$ cat config.mk
export PLATFORM = asap7
export DESIGN_NAME = wmr_burst_seq
export DESIGN_NICKNAME = d
export VERILOG_FILES = /design/src/rtl/wmr_burst_seq.sv
export SDC_FILE = /design/constraint.sdc
export NUM_CORES = 1
export LEC_CHECK = 0
export ABC_AREA = 1
export BUFFER_PORTS_ARGS = -buffer_cell BUFx2_ASAP7_75t_R
export CORE_ASPECT_RATIO = 1.1
export CORE_UTILIZATION = 40
export CORNER = WC
export CTS_CLUSTER_DIAMETER = 25
export DETAILED_ROUTE_END_ITERATION = 12
export PLACE_DENSITY_LB_ADDON = 0.3
export SYNTH_ARGS = -nofsm -noshare
export SYNTH_HDL_FRONTEND = slang
export SYNTH_SLANG_ARGS = --single-unit
$ cat constraint.sdc
# times in ps, capacitances in fF
create_clock -name clk -period 620 [get_ports clk]
set_clock_uncertainty 20 [all_clocks]
set_input_delay 93 -clock clk [delete_from_list [all_inputs] [get_ports clk]]
set_output_delay 93 -clock clk [all_outputs]
set_load 2 [all_outputs]
$ cat src/rtl/wmr_burst_seq.sv
// Burst sequencer: expands one go request into a series of single-word
// start/finish four-phase handshakes towards a downstream write/read FSM,
// walking consecutive addresses and incrementing write data per word.
// Read bursts capture each returned word and keep a running XOR.
// Optional watchdog: define WMR_SEQ_TIMEOUT_EN to abort a stalled handshake
// after TIMEOUT_CYC cycles in REQ or REL (sets sticky error, still pulses done).
module wmr_burst_seq #(
  parameter int unsigned DATA_W      = 32,
  parameter int unsigned ADDR_W      = 3,
  parameter int unsigned TIMEOUT_CYC = 255
) (
  input  logic              clk,
  input  logic              rst_n,
  input  logic              go,
  input  logic              burst_wr,
  input  logic [ADDR_W-1:0] base_addr,
  input  logic [3:0]        burst_len,
  input  logic [DATA_W-1:0] seed_data,
  input  logic              finish,
  input  logic [DATA_W-1:0] rd_data,
  output logic              start,
  output logic              wren,
  output logic [ADDR_W-1:0] address,
  output logic [DATA_W-1:0] write_data,
  output logic              busy,
  output logic              done,
  output logic              rd_valid,
  output logic [DATA_W-1:0] rd_word,
  output logic [DATA_W-1:0] rd_xor,
  output logic              error
);

  localparam int unsigned LEN_W   = 4;
  localparam int unsigned IDX_W   = 3;
  localparam int unsigned MAX_LEN = 8;

  typedef enum logic [1:0] {
    S_IDLE = 2'd0,
    S_REQ  = 2'd1,
    S_REL  = 2'd2,
    S_DONE = 2'd3
  } state_t;

  // A zero watchdog limit would abort every word immediately
  if (TIMEOUT_CYC == 0) begin : g_bad_timeout
    $error("wmr_burst_seq: TIMEOUT_CYC must be at least 1");
  end

  state_t              state_q, state_d;
  logic [IDX_W-1:0]    idx_q, idx_d;
  logic                wr_q, wr_d;
  logic [ADDR_W-1:0]   base_q, base_d;
  logic [LEN_W-1:0]    len_q, len_d;
  logic [DATA_W-1:0]   seed_q, seed_d;

  logic                start_d, wren_d, busy_d, done_d, rd_valid_d, error_d;
  logic [ADDR_W-1:0]   address_d;
  logic [DATA_W-1:0]   write_data_d, rd_word_d, rd_xor_d;

  logic [LEN_W-1:0]    len_clamped;
  logic [LEN_W-1:0]    idx_next;
  logic                more_words;
  logic                tmo_hit;

  // Lengths above the supported maximum saturate
  assign len_clamped = (burst_len > LEN_W'(MAX_LEN)) ? LEN_W'(MAX_LEN) : burst_len;
  assign idx_next    = LEN_W'({1'b0, idx_q}) + LEN_W'(1);
  assign more_words  = (idx_next < len_q);

`ifdef WMR_SEQ_TIMEOUT_EN
  localparam int unsigned TMO_W = $clog2(TIMEOUT_CYC + 1);

  logic [TMO_W-1:0] tmo_q, tmo_d;

  assign tmo_hit = (tmo_q == TMO_W'(TIMEOUT_CYC));

  // Watchdog count: restart on every entry to REQ/REL, count while waiting
  always_comb begin
    tmo_d = tmo_q;
    if ((state_d == S_REQ || state_d == S_REL) && state_d != state_q) begin
      tmo_d = '0;
    end else if ((state_q == S_REQ || state_q == S_REL) && !tmo_hit) begin
      tmo_d = tmo_q + TMO_W'(1);
    end
  end

  // Watchdog counter register
  always_ff @(posedge clk or negedge rst_n) begin
    if (!rst_n) begin
      tmo_q <= '0;
    end else begin
      tmo_q <= tmo_d;
    end
  end
`else
  assign tmo_hit = 1'b0;
`endif

  // Next-state and next-output logic
  always_comb begin
    state_d      = state_q;
    idx_d        = idx_q;
    wr_d         = wr_q;
    base_d       = base_q;
    len_d        = len_q;
    seed_d       = seed_q;
    start_d      = start;
    wren_d       = wren;
    address_d    = address;
    write_data_d = write_data;
    rd_valid_d   = 1'b0;
    rd_word_d    = rd_word;
    rd_xor_d     = rd_xor;
    error_d      = error;

    case (state_q)
      S_IDLE: begin
        if (go) begin
          wr_d         = burst_wr;
          base_d       = base_addr;
          len_d        = len_clamped;
          seed_d       = seed_data;
          idx_d        = '0;
          rd_xor_d     = '0;
          error_d      = 1'b0;
          wren_d       = burst_wr;
          address_d    = base_addr;
          write_data_d = seed_data;
          if (len_clamped == '0) begin
            state_d = S_DONE;
          end else begin
            state_d = S_REQ;
            start_d = 1'b1;
          end
        end
      end

      S_REQ: begin
        if (tmo_hit) begin
          error_d = 1'b1;
          start_d = 1'b0;
          state_d = S_DONE;
        end else if (finish) begin
          start_d = 1'b0;
          state_d = S_REL;
          if (!wr_q) begin
            rd_word_d  = rd_data;
            rd_xor_d   = rd_xor ^ rd_data;
            rd_valid_d = 1'b1;
          end
        end
      end

      S_REL: begin
        if (tmo_hit) begin
          error_d = 1'b1;
          state_d = S_DONE;
        end else if (!finish) begin
          if (more_words) begin
            idx_d        = IDX_W'(idx_next);
            address_d    = base_q + ADDR_W'(idx_next);
            write_data_d = seed_q + DATA_W'(idx_next);
            start_d      = 1'b1;
            state_d      = S_REQ;
          end else begin
            state_d = S_DONE;
          end
        end
      end

      S_DONE: begin
        state_d = S_IDLE;
      end

      default: begin
        state_d = S_IDLE;
        start_d = 1'b0;
      end
    endcase

    busy_d = (state_d != S_IDLE);
    done_d = (state_d == S_DONE);
  end

  // State and burst context registers
  always_ff @(posedge clk or negedge rst_n) begin
    if (!rst_n) begin
      state_q <= S_IDLE;
      idx_q   <= '0;
      wr_q    <= 1'b0;
      base_q  <= '0;
      len_q   <= '0;
      seed_q  <= '0;
    end else begin
      state_q <= state_d;
      idx_q   <= idx_d;
      wr_q    <= wr_d;
      base_q  <= base_d;
      len_q   <= len_d;
      seed_q  <= seed_d;
    end
  end

  // Registered outputs
  always_ff @(posedge clk or negedge rst_n) begin
    if (!rst_n) begin
      start      <= 1'b0;
      wren       <= 1'b0;
      address    <= '0;
      write_data <= '0;
      busy       <= 1'b0;
      done       <= 1'b0;
      rd_valid   <= 1'b0;
      rd_word    <= '0;
      rd_xor     <= '0;
      error      <= 1'b0;
    end else begin
      start      <= start_d;
      wren       <= wren_d;
      address    <= address_d;
      write_data <= write_data_d;
      busy       <= busy_d;
      done       <= done_d;
      rd_valid   <= rd_valid_d;
      rd_word    <= rd_word_d;
      rd_xor     <= rd_xor_d;
      error      <= error_d;
    end
  end

endmodule

$ cat asap7_excerpts/config.mk
# From asap7/config.mk (excerpt)
# The design's config.mk overrides what is set with ?=.
export DONT_USE_CELLS          = *x1p*_ASAP7* *xp*_ASAP7*
export DONT_USE_CELLS          += SDF* ICG*
export IO_PLACER_H             ?= M4
export IO_PLACER_V             ?= M5
export MIN_ROUTING_LAYER       ?= M2
export MIN_CLK_ROUTING_LAYER   ?= M4
export MAX_ROUTING_LAYER       ?= M7
$ cat asap7_excerpts/tech.lef
# From asap7/lef/asap7_tech_1x_201209.lef (excerpt)
LAYER M2
  TYPE ROUTING ;
  DIRECTION HORIZONTAL ;
  WIDTH 0.018 ;
  PITCH 0.045 0.036 ;
END M2
LAYER M3
  TYPE ROUTING ;
  DIRECTION VERTICAL ;
  PITCH 0.036 ;
  WIDTH 0.018 ;
END M3
LAYER M4
  TYPE ROUTING ;
  DIRECTION HORIZONTAL ;
  PITCH 0.048 ;
  WIDTH 0.024 ;
END M4
LAYER M5
  TYPE ROUTING ;
  DIRECTION VERTICAL ;
  PITCH 0.048 ;
  WIDTH 0.024 ;
END M5
LAYER M6
  TYPE ROUTING ;
  DIRECTION HORIZONTAL ;
  PITCH 0.064 ;
  WIDTH 0.032 ;
END M6
LAYER M7
  TYPE ROUTING ;
  DIRECTION VERTICAL ;
  PITCH 0.064 ;
  WIDTH 0.032 ;
  TYPE ROUTING ;
  DIRECTION VERTICAL ;
END M7
# From asap7/lef/asap7sc7p5t_28_R_1x_220121a.lef (excerpt)
SITE asap7sc7p5t
  CLASS CORE ;
  SIZE 0.054 BY 0.270 ;
END asap7sc7p5t
$ cat asap7_excerpts/setRC.tcl
# From asap7/setRC.tcl (excerpt)
# kohm/um and fF/um, for estimates until the routed wires are extracted.
set_layer_rc -layer M2 -resistance 4.62311E-02 -capacitance 1.84542E-01
set_layer_rc -layer M3 -resistance 3.63251E-02 -capacitance 1.53955E-01
set_layer_rc -layer M4 -resistance 2.03083E-02 -capacitance 1.89434E-01
set_layer_rc -layer M5 -resistance 1.93005E-02 -capacitance 1.71593E-01
set_layer_rc -layer M6 -resistance 1.18619E-02 -capacitance 1.76146E-01
set_layer_rc -layer M7 -resistance 1.25311E-02 -capacitance 1.47030E-01
set_wire_rc -signal -resistance 3.23151E-02 -capacitance 1.73323E-01
set_wire_rc -clock -resistance 5.13971E-02 -capacitance 1.44549E-01
$ cat asap7_excerpts/cells.lib
/* Excerpt of the cell library that the flow read, with its values unchanged. It holds, for a
   selection of cell families, the type with the most instances after synthesis. It also covers part
   of the worst setup path after layout. Delay tables are given for some arcs of that path, cut to
   the rows and columns near its slews and loads. Units and nominal conditions, the same in each
   file, are given once. Everything else is left out. */
/* asap7/lib/NLDM/asap7sc7p5t_AO_RVT_SS_nldm_211120.lib.gz */
library (asap7sc7p5t_AO_RVT_SS_nldm_211120) {
  delay_model : table_lookup;
  capacitive_load_unit (1,ff);
  leakage_power_unit : "1pW";
  time_unit : "1ps";
  voltage_unit : "1V";
  input_threshold_pct_fall : 50;
  input_threshold_pct_rise : 50;
  nom_temperature : 100;
  nom_voltage : 0.63;
  output_threshold_pct_fall : 50;
  output_threshold_pct_rise : 50;
  slew_lower_threshold_pct_fall : 10;
  slew_lower_threshold_pct_rise : 10;
  slew_upper_threshold_pct_fall : 90;
  slew_upper_threshold_pct_rise : 90;
  operating_conditions (PVT_0P63V_100C) {
    process : 1;
    temperature : 100;
    voltage : 0.63;
  }
  lu_table_template (delay_template_7x7_x1) {
    variable_1 : input_net_transition;
    variable_2 : total_output_net_capacitance;
  }
  cell (AO21x1_ASAP7_75t_R) {
    area : 0.08748;
    leakage_power () {
      value : 1595.57;
    }
    pin (Y) {
      direction : output;
      function : "(A1 * A2) + (B)";
    }
    pin (A1) {
      direction : input;
      capacitance : 0.514506;
    }
    pin (A2) {
      direction : input;
      capacitance : 0.528252;
    }
    pin (B) {
      direction : input;
      capacitance : 0.529141;
    }
  }
  cell (AOI21x1_ASAP7_75t_R) {
    area : 0.11664;
    pin (Y) {
      direction : output;
      function : "(!A1 * !B) + (!A2 * !B)";
      timing () {
        related_pin : "A2";
        timing_sense : negative_unate;
        timing_type : combinational;
        cell_fall (delay_template_7x7_x1) {
          index_1 ("10, 20, 40, 80");
          index_2 ("0.72, 1.44");
          values ( \
            "12.1533, 15.3691", \
            "14.7071, 18.0327", \
            "18.6395, 22.541", \
            "24.4208, 29.4276" \
          );
        }
      }
    }
    pin (A1) {
      direction : input;
      capacitance : 1.02945;
    }
    pin (A2) {
      direction : input;
      capacitance : 0.885352;
    }
    pin (B) {
      direction : input;
      capacitance : 1.06635;
    }
  }
}
/* asap7/lib/NLDM/asap7sc7p5t_INVBUF_RVT_SS_nldm_220122.lib.gz */
library (asap7sc7p5t_INVBUF_RVT_SS_nldm_211120) {
  lu_table_template (delay_template_7x7_x1) {
    variable_1 : input_net_transition;
    variable_2 : total_output_net_capacitance;
  }
  cell (BUFx2_ASAP7_75t_R) {
    area : 0.0729;
    pin (Y) {
      direction : output;
      function : "A";
      timing () {
        related_pin : "A";
        timing_sense : positive_unate;
        timing_type : combinational;
        cell_rise (delay_template_7x7_x1) {
          index_1 ("20, 40, 80, 160");
          index_2 ("2.88, 5.76, 11.52");
          values ( \
            "35.1704, 44.8399, 63.53", \
            "41.9959, 51.6744, 70.2806", \
            "52.3365, 62.1418, 80.8792", \
            "66.7068, 76.5867, 95.437" \
          );
        }
      }
    }
    pin (A) {
      direction : input;
      capacitance : 0.5065;
    }
  }
  cell (INVx1_ASAP7_75t_R) {
    area : 0.04374;
    leakage_power () {
      value : 707.158;
    }
    pin (Y) {
      direction : output;
      function : "!A";
    }
    pin (A) {
      direction : input;
      capacitance : 0.578766;
    }
  }
}
/* asap7/lib/NLDM/asap7sc7p5t_SEQ_RVT_SS_nldm_220123.lib */
library (asap7sc7p5t_SEQ_RVT_SS_nldm_220123) {
  cell (DFFASRHQNx1_ASAP7_75t_R) {
    area : 0.37908;
    leakage_power () {
      value : 4004.39;
    }
    pin (QN) {
      direction : output;
      function : "IQN";
    }
    pin (CLK) {
      direction : input;
      capacitance : 0.433982;
    }
    pin (D) {
      direction : input;
      capacitance : 0.527811;
    }
    pin (RESETN) {
      direction : input;
      capacitance : 0.704025;
    }
    pin (SETN) {
      direction : input;
      capacitance : 1.02641;
    }
    ff (IQN,IQNN) {
      clear : "!SETN";
      clocked_on : "CLK";
      next_state : "!D";
      preset : "!RESETN";
    }
  }
}
/* asap7/lib/NLDM/asap7sc7p5t_SIMPLE_RVT_SS_nldm_211120.lib.gz */
library (asap7sc7p5t_SIMPLE_RVT_SS_nldm_211120) {
  lu_table_template (delay_template_7x7_x1) {
    variable_1 : input_net_transition;
    variable_2 : total_output_net_capacitance;
  }
  cell (AND2x2_ASAP7_75t_R) {
    area : 0.08748;
    pin (Y) {
      direction : output;
      function : "(A * B)";
      timing () {
        related_pin : "B";
        timing_sense : positive_unate;
        timing_type : combinational;
        cell_rise (delay_template_7x7_x1) {
          index_1 ("40, 80");
          index_2 ("1.44, 2.88");
          values ( \
            "39.1545, 44.7979", \
            "48.3686, 54.1786" \
          );
        }
      }
    }
    pin (A) {
      direction : input;
      capacitance : 0.447496;
    }
    pin (B) {
      direction : input;
      capacitance : 0.490388;
    }
  }
  cell (NAND2x1_ASAP7_75t_R) {
    area : 0.08748;
    leakage_power () {
      value : 1019.9;
    }
    pin (Y) {
      direction : output;
      function : "(!A) + (!B)";
    }
    pin (A) {
      direction : input;
      capacitance : 0.924899;
    }
    pin (B) {
      direction : input;
      capacitance : 0.924444;
    }
  }
  cell (NAND2x2_ASAP7_75t_R) {
    area : 0.1458;
    pin (Y) {
      direction : output;
      function : "(!A) + (!B)";
      timing () {
        related_pin : "B";
        timing_sense : negative_unate;
        timing_type : combinational;
        cell_rise (delay_template_7x7_x1) {
          index_1 ("40, 80, 160");
          index_2 ("2.88, 5.76");
          values ( \
            "29.5775, 39.4848", \
            "39.5017, 52.8463", \
            "53.3511, 71.7059" \
          );
        }
      }
    }
    pin (A) {
      direction : input;
      capacitance : 1.79122;
    }
    pin (B) {
      direction : input;
      capacitance : 1.91095;
    }
  }
  cell (NOR2x1_ASAP7_75t_R) {
    area : 0.08748;
    leakage_power () {
      value : 1352.53;
    }
    pin (Y) {
      direction : output;
      function : "(!A * !B)";
    }
    pin (A) {
      direction : input;
      capacitance : 0.940205;
    }
    pin (B) {
      direction : input;
      capacitance : 0.955654;
    }
  }
  cell (NOR2x2_ASAP7_75t_R) {
    area : 0.1458;
    pin (Y) {
      direction : output;
      function : "(!A * !B)";
      timing () {
        related_pin : "A";
        timing_sense : negative_unate;
        timing_type : combinational;
        cell_fall (delay_template_7x7_x1) {
          index_1 ("40, 80");
          index_2 ("2.88, 5.76");
          values ( \
            "28.217, 35.8655", \
            "38.6908, 49.063" \
          );
        }
      }
    }
    pin (A) {
      direction : input;
      capacitance : 1.81013;
    }
    pin (B) {
      direction : input;
      capacitance : 1.92722;
    }
  }
}
### Cells and area after synthesis, for the excerpt's cell types

Instances and area:

| library cell | number | total area (µm²) |
|---|---|---|
| INVx1 | 176 | 7.698 |
| DFFASRHQNx1 | 148 | 56.104 |
| AO21x1 | 148 | 12.947 |
| NOR2x1 | 111 | 9.710 |
| NAND2x1 | 69 | 6.036 |
| BUFx2 | 44 | 3.208 |
| AOI21x1 | 34 | 3.966 |
| AND2x2 | 13 | 1.137 |
| NAND2x2 | 3 | 0.437 |
| NOR2x2 | 2 | 0.292 |
| types not in the excerpt (25) | 190 | 20.427 |
| total | 938 | 121.962 |

### Worst setup path after layout, arc by arc

Extracted parasitics: loads include the wires, and delays are computed at the effective capacitance, not at the whole load.

| launch | value |
|---|---|
| path type | flip-flop to flip-flop |
| clock arrival at the launching flip-flop | 125.0 ps |

Arc by arc:

| library cell | arc | transitions | wire delay to the input (ps) | input transition (ps) | load (fF) | arc delay (ps) | arrival at the output (ps) |
|---|---|---|---|---|---|---|---|
| DFFASRHQNx1 | CLK->QN | rise->rise | 0.0 | 24.5 | 2.52 | 100.8 | 225.7 |
| BUFx2 | A->Y | rise->rise | 0.1 | 57.7 | 6.02 | 57.0 | 282.8 |
| NOR2x2 | A->Y | rise->fall | 0.5 | 50.3 | 5.06 | 36.9 | 320.2 |
| NAND2x2 | B->Y | fall->rise | 0.7 | 40.8 | 3.78 | 32.7 | 353.6 |
| AND2x2 | B->Y | rise->rise | 0.5 | 45.1 | 0.97 | 38.5 | 392.6 |
| AOI21x1 | A2->Y | rise->fall | 0.1 | 16.3 | 0.93 | 14.7 | 407.3 |
| NAND2x1 | A->Y | fall->rise | 0.0 | 26.6 | 4.65 | 48.3 | 455.6 |
| AOI21x1 | A1->Y | rise->fall | 0.3 | 78.9 | 7.15 | 64.1 | 520.0 |
| NAND2x2 | B->Y | fall->rise | 1.6 | 85.8 | 5.07 | 50.8 | 572.3 |
| INVx4 | A->Y | rise->fall | 0.3 | 60.4 | 6.38 | 28.0 | 600.6 |
| NAND3x1 | A->Y | fall->rise | 0.8 | 31.3 | 1.05 | 25.3 | 626.7 |
| AOI21x1 | A2->Y | rise->fall | 0.1 | 37.8 | 1.23 | 20.9 | 647.7 |
| OAI21x1 | A2->Y | fall->rise | 0.2 | 26.3 | 0.66 | 19.8 | 667.7 |

| at the end point | value |
|---|---|
| data arrival time | 667.7 ps |
| required time | 690.3 ps |
| slack | 22.6 ps |

==> impl_results.md <==
- WS Path Type: reg -> reg
- Pwr Total: 1400 µW
- RSZ-0062 raised after global routing: false
- Critical Path End: write_data[23]
- Pwr Density: 9060 nW/µm²
- IO Pins: 181
- First-pass iteration count of the detailed router: 4
- Least-Margin Pin Slew: 235 ps
- Rows: 67
- Syn_area_per_cell: 0.130 µm²
- Antenna viol nets, final: 0
- Synth area leader: DFFASRHQNx1
- Final Critical Period: 597 ps
- Internal power: 825 µW
- Fin. Hold Viols: 0
- Seq/Total Area, Yosys: 0.460
- Worst EP required: 690 ps
- Max Cap Violations: 0
- Vias per std cell: 6.34
- Pleak: 1.41 µW
- Worst-case reg-to-reg path depth: 12
- Switch Pwr: 577 µW
- Vias: 9436
- Slew HR: 0.266
- Starting Density: 0.407
- WHS: 6.13 ps
- Number of global-route vias before repair: 8836
- H-Tree Depth: 4
- Iteration-0 DRC Markers: 211
- Reg-to-reg setup timing slack: 23 ps
- Post-Syn Area: 122 µm²
- Nets: 1421
- Synthesized instance count: 938
- N_diodes: 0
- Synthesis-to-finish area growth: 27.1%
- Startpoint types: flip-flop
- Max Slew Vio Count: 0
- Critical path launch point: idx_q[0]
- Worst Path Max Fanout: 5
- TritonCTS clock tree: built
- Outcome: completed
- Setup crit end kind: flip-flop
- Post-synthesis register bit count: 148
- Routability Congestion: 0.568
- Ys Warns: 1
- DRC viols: 0
- Unique masters post-synth: 35
- M2 wire length: 1040 µm
- Proportion of power drawn by combinational gates: 0.513
- Die Ht: 20.3 µm
- DR WL/cell: 1.89 µm
- Setup violators final: 0
- Achievable frequency: 1670 MHz
- WL M3: 1410 µm
- Setup_tns: 0 ps
- FILL cells: 1653
- DR WL M4: 287 µm
- Seq pwr share: 0.337
- Top cell type's share of synthesized area: 0.460
- TritonCTS buffer count: 17
- Clk root buf: BUFx4
- Clk slew on worst S/H paths: 26 ps
- Worst skew pair latency: 126 ps
- Clock network fraction of design power: 0.150
- Worst vdd ir: 3.26 mV
- Core area: 300 µm²
- Layout cell share with drive strength beyond 1: 0.265
- Crit path DAT: 668 ps
- Hold WC Path Type: in -> reg
- Post-detail-place hpwl: 2000 µm
- Clock Path Buffers: 2
- GRT Total Usage: 0.0910
- Die ar.: 379 µm²
- Die extent in x: 18.6 µm
- Net Sw Frac: 0.411
- IO buf count: 179
- First-pass GRT wire length: 4400 µm
- Largest net degree at the start of global routing: 74
- Final worst-path cycle share: 0.964
- Top cells by area, synth: DFFASRHQNx1, AO21x1, NOR2x1
- Wirelength, routed: 2820 µm
- Reg2reg end: write_data[23]
- CTS sink count: 148
- Grt ovf: 0
- Worst r2r src: idx_q[0]
area by class of cell:
type / instances / area, µm² / share of cell area
tap: 134 / 3.91 / 0.0252
clock inverter: 9 / 0.831 / 0.00536
inverter: 178 / 7.89 / 0.0509
multi-input combinational: 559 / 53.7 / 0.347
clock buffer: 23 / 4.34 / 0.0280
timing repair buffer: 288 / 21.7 / 0.140
sequential: 148 / 56.1 / 0.362
tie: 149 / 6.52 / 0.0421
synthesized netlist by cell type, drive strengths merged:
cell	number
DFFASRHQN	148
NOR2	113
BUF	51
AND3	56
OR4	2
TIEHI	1
AO22	3
OR5	1
MAJ	1
NAND3	10
NAND2	72
TIELO	1
FA	4
OR3	38
OR2	2
OA21	6
NOR3	2
AND2	14
AOI21	34
AND4	3
XOR2	6
INV	178
OAI21	42
AO32	1
XNOR2	1
AO21	148
stage by stage:
step | area (µm²) | instances | utilization | setup slack, ps
floorplan | 128 | 1085 | - | 4.88
global placement | 143 | 1367 | 0.477 | 27.3
detailed placement | 143 | 1367 | 0.477 | 12.0
CTS | 154 | 1476 | 0.514 | 5.03
global route | 155 | 1488 | 0.517 | 2.36
finish | 155 | 1488 | 0.517 | 22.6
layer usage:
metal / track usage / part of all wire / vias up
M1: - / - / 3601
M2: 0.199 / 0.37 / 5151
M3: 0.190 / 0.50 / 595
M4: 0.0328 / 0.10 / 89
M7: 0 / 0 / -
M6: 0 / 0 / 0
M5: 0.0218 / 0.028 / 0
worst max-delay path, cell delays in order (launching register included):
cell	delay (ps)
DFFASRHQNx1	101
BUFx2	57
NOR2x2	37
NAND2x2	33
AND2x2	38
AOI21x1	15
NAND2x1	48
AOI21x1	64
NAND2x2	51
INVx4	28
NAND3x1	25
AOI21x1	21
OAI21x1	20
cell usage in the layout, fill, tap and decap left out, drive strengths merged:
| cell type | netlist | final |
|---|---|---|
| TIEHI | 1 | 148 |
| XNOR2 | 1 | 1 |
| OR3 | 38 | 38 |
| INV | 178 | 187 |
| NOR3 | 2 | 2 |
| AO32 | 1 | 1 |
| AO21 | 148 | 148 |
| OR4 | 2 | 2 |
| XOR2 | 6 | 6 |
| NOR2 | 113 | 113 |
| DFFASRHQN | 148 | 148 |
| AND2 | 14 | 14 |
| OAI21 | 42 | 42 |
| OA21 | 6 | 6 |
| AND3 | 56 | 56 |
| BUF | 51 | 311 |
| OR2 | 2 | 2 |
| AOI21 | 34 | 34 |
| FA | 4 | 4 |
| AND4 | 3 | 3 |
| TIELO | 1 | 1 |
| MAJ | 1 | 1 |
| NAND3 | 10 | 10 |
| OR5 | 1 | 1 |
| NAND2 | 72 | 72 |
| AO22 | 3 | 3 |
worst min-delay path by stage:
| stage | startpoint | end | slack (ps) | depth (start not counted) |
|---|---|---|---|---|
| floorplan | rst_n | address[0] | 45 | 0 |
| global placement | write_data[0] | write_data[0] | 63 | 1 |
| detailed placement | address[0] | address[0] | 63 | 1 |
| CTS | rd_data[14] | rd_word[14] | 0.3 | 3 |
| global route | burst_len[1] | len_q[1] | 0.05 | 3 |
| finish | seed_data[16] | seed_q[16] | 6 | 3 |
flip-flops by register name (all words and copies together), names as in the netlist, 3 cells and up:
signal,count
base_q,3
write_data,32
rd_xor,32
len_q,4
idx_q,3
address,3
rd_word,32
seed_q,32
timing repair:
item | CTS | global route
setup endpoints to repair | 0 | 12
hold buffers | 77 | 6
endpoints found under the hold margin | 142 | 6
setup buffers | 0 | 6
power groups by stage:
stage | Combinational (µW) | Clock [µW] | Sequential (µW)
floorplan | 573 | 0 | 460
global placement | 708 | 0 | 477
detailed placement | 716 | 0 | 476
CTS | 724 | 212 | 474
global route | 762 | 219 | 481
finish | 719 | 210 | 474
kinds of logic (layout without fill, tap and decap cells):
kind of cell,Yosys count,count (layout),synth area share
flops,148,148,0.460
buf+inv,229,498,0.0987
xor+xnor,7,7,0.00932
compound gates,234,234,0.188
fa+ha+maj,5,5,0.00777
simple gates,313,313,0.235
other cells,2,149,0.000717
(Power assumes the default switching activity.)
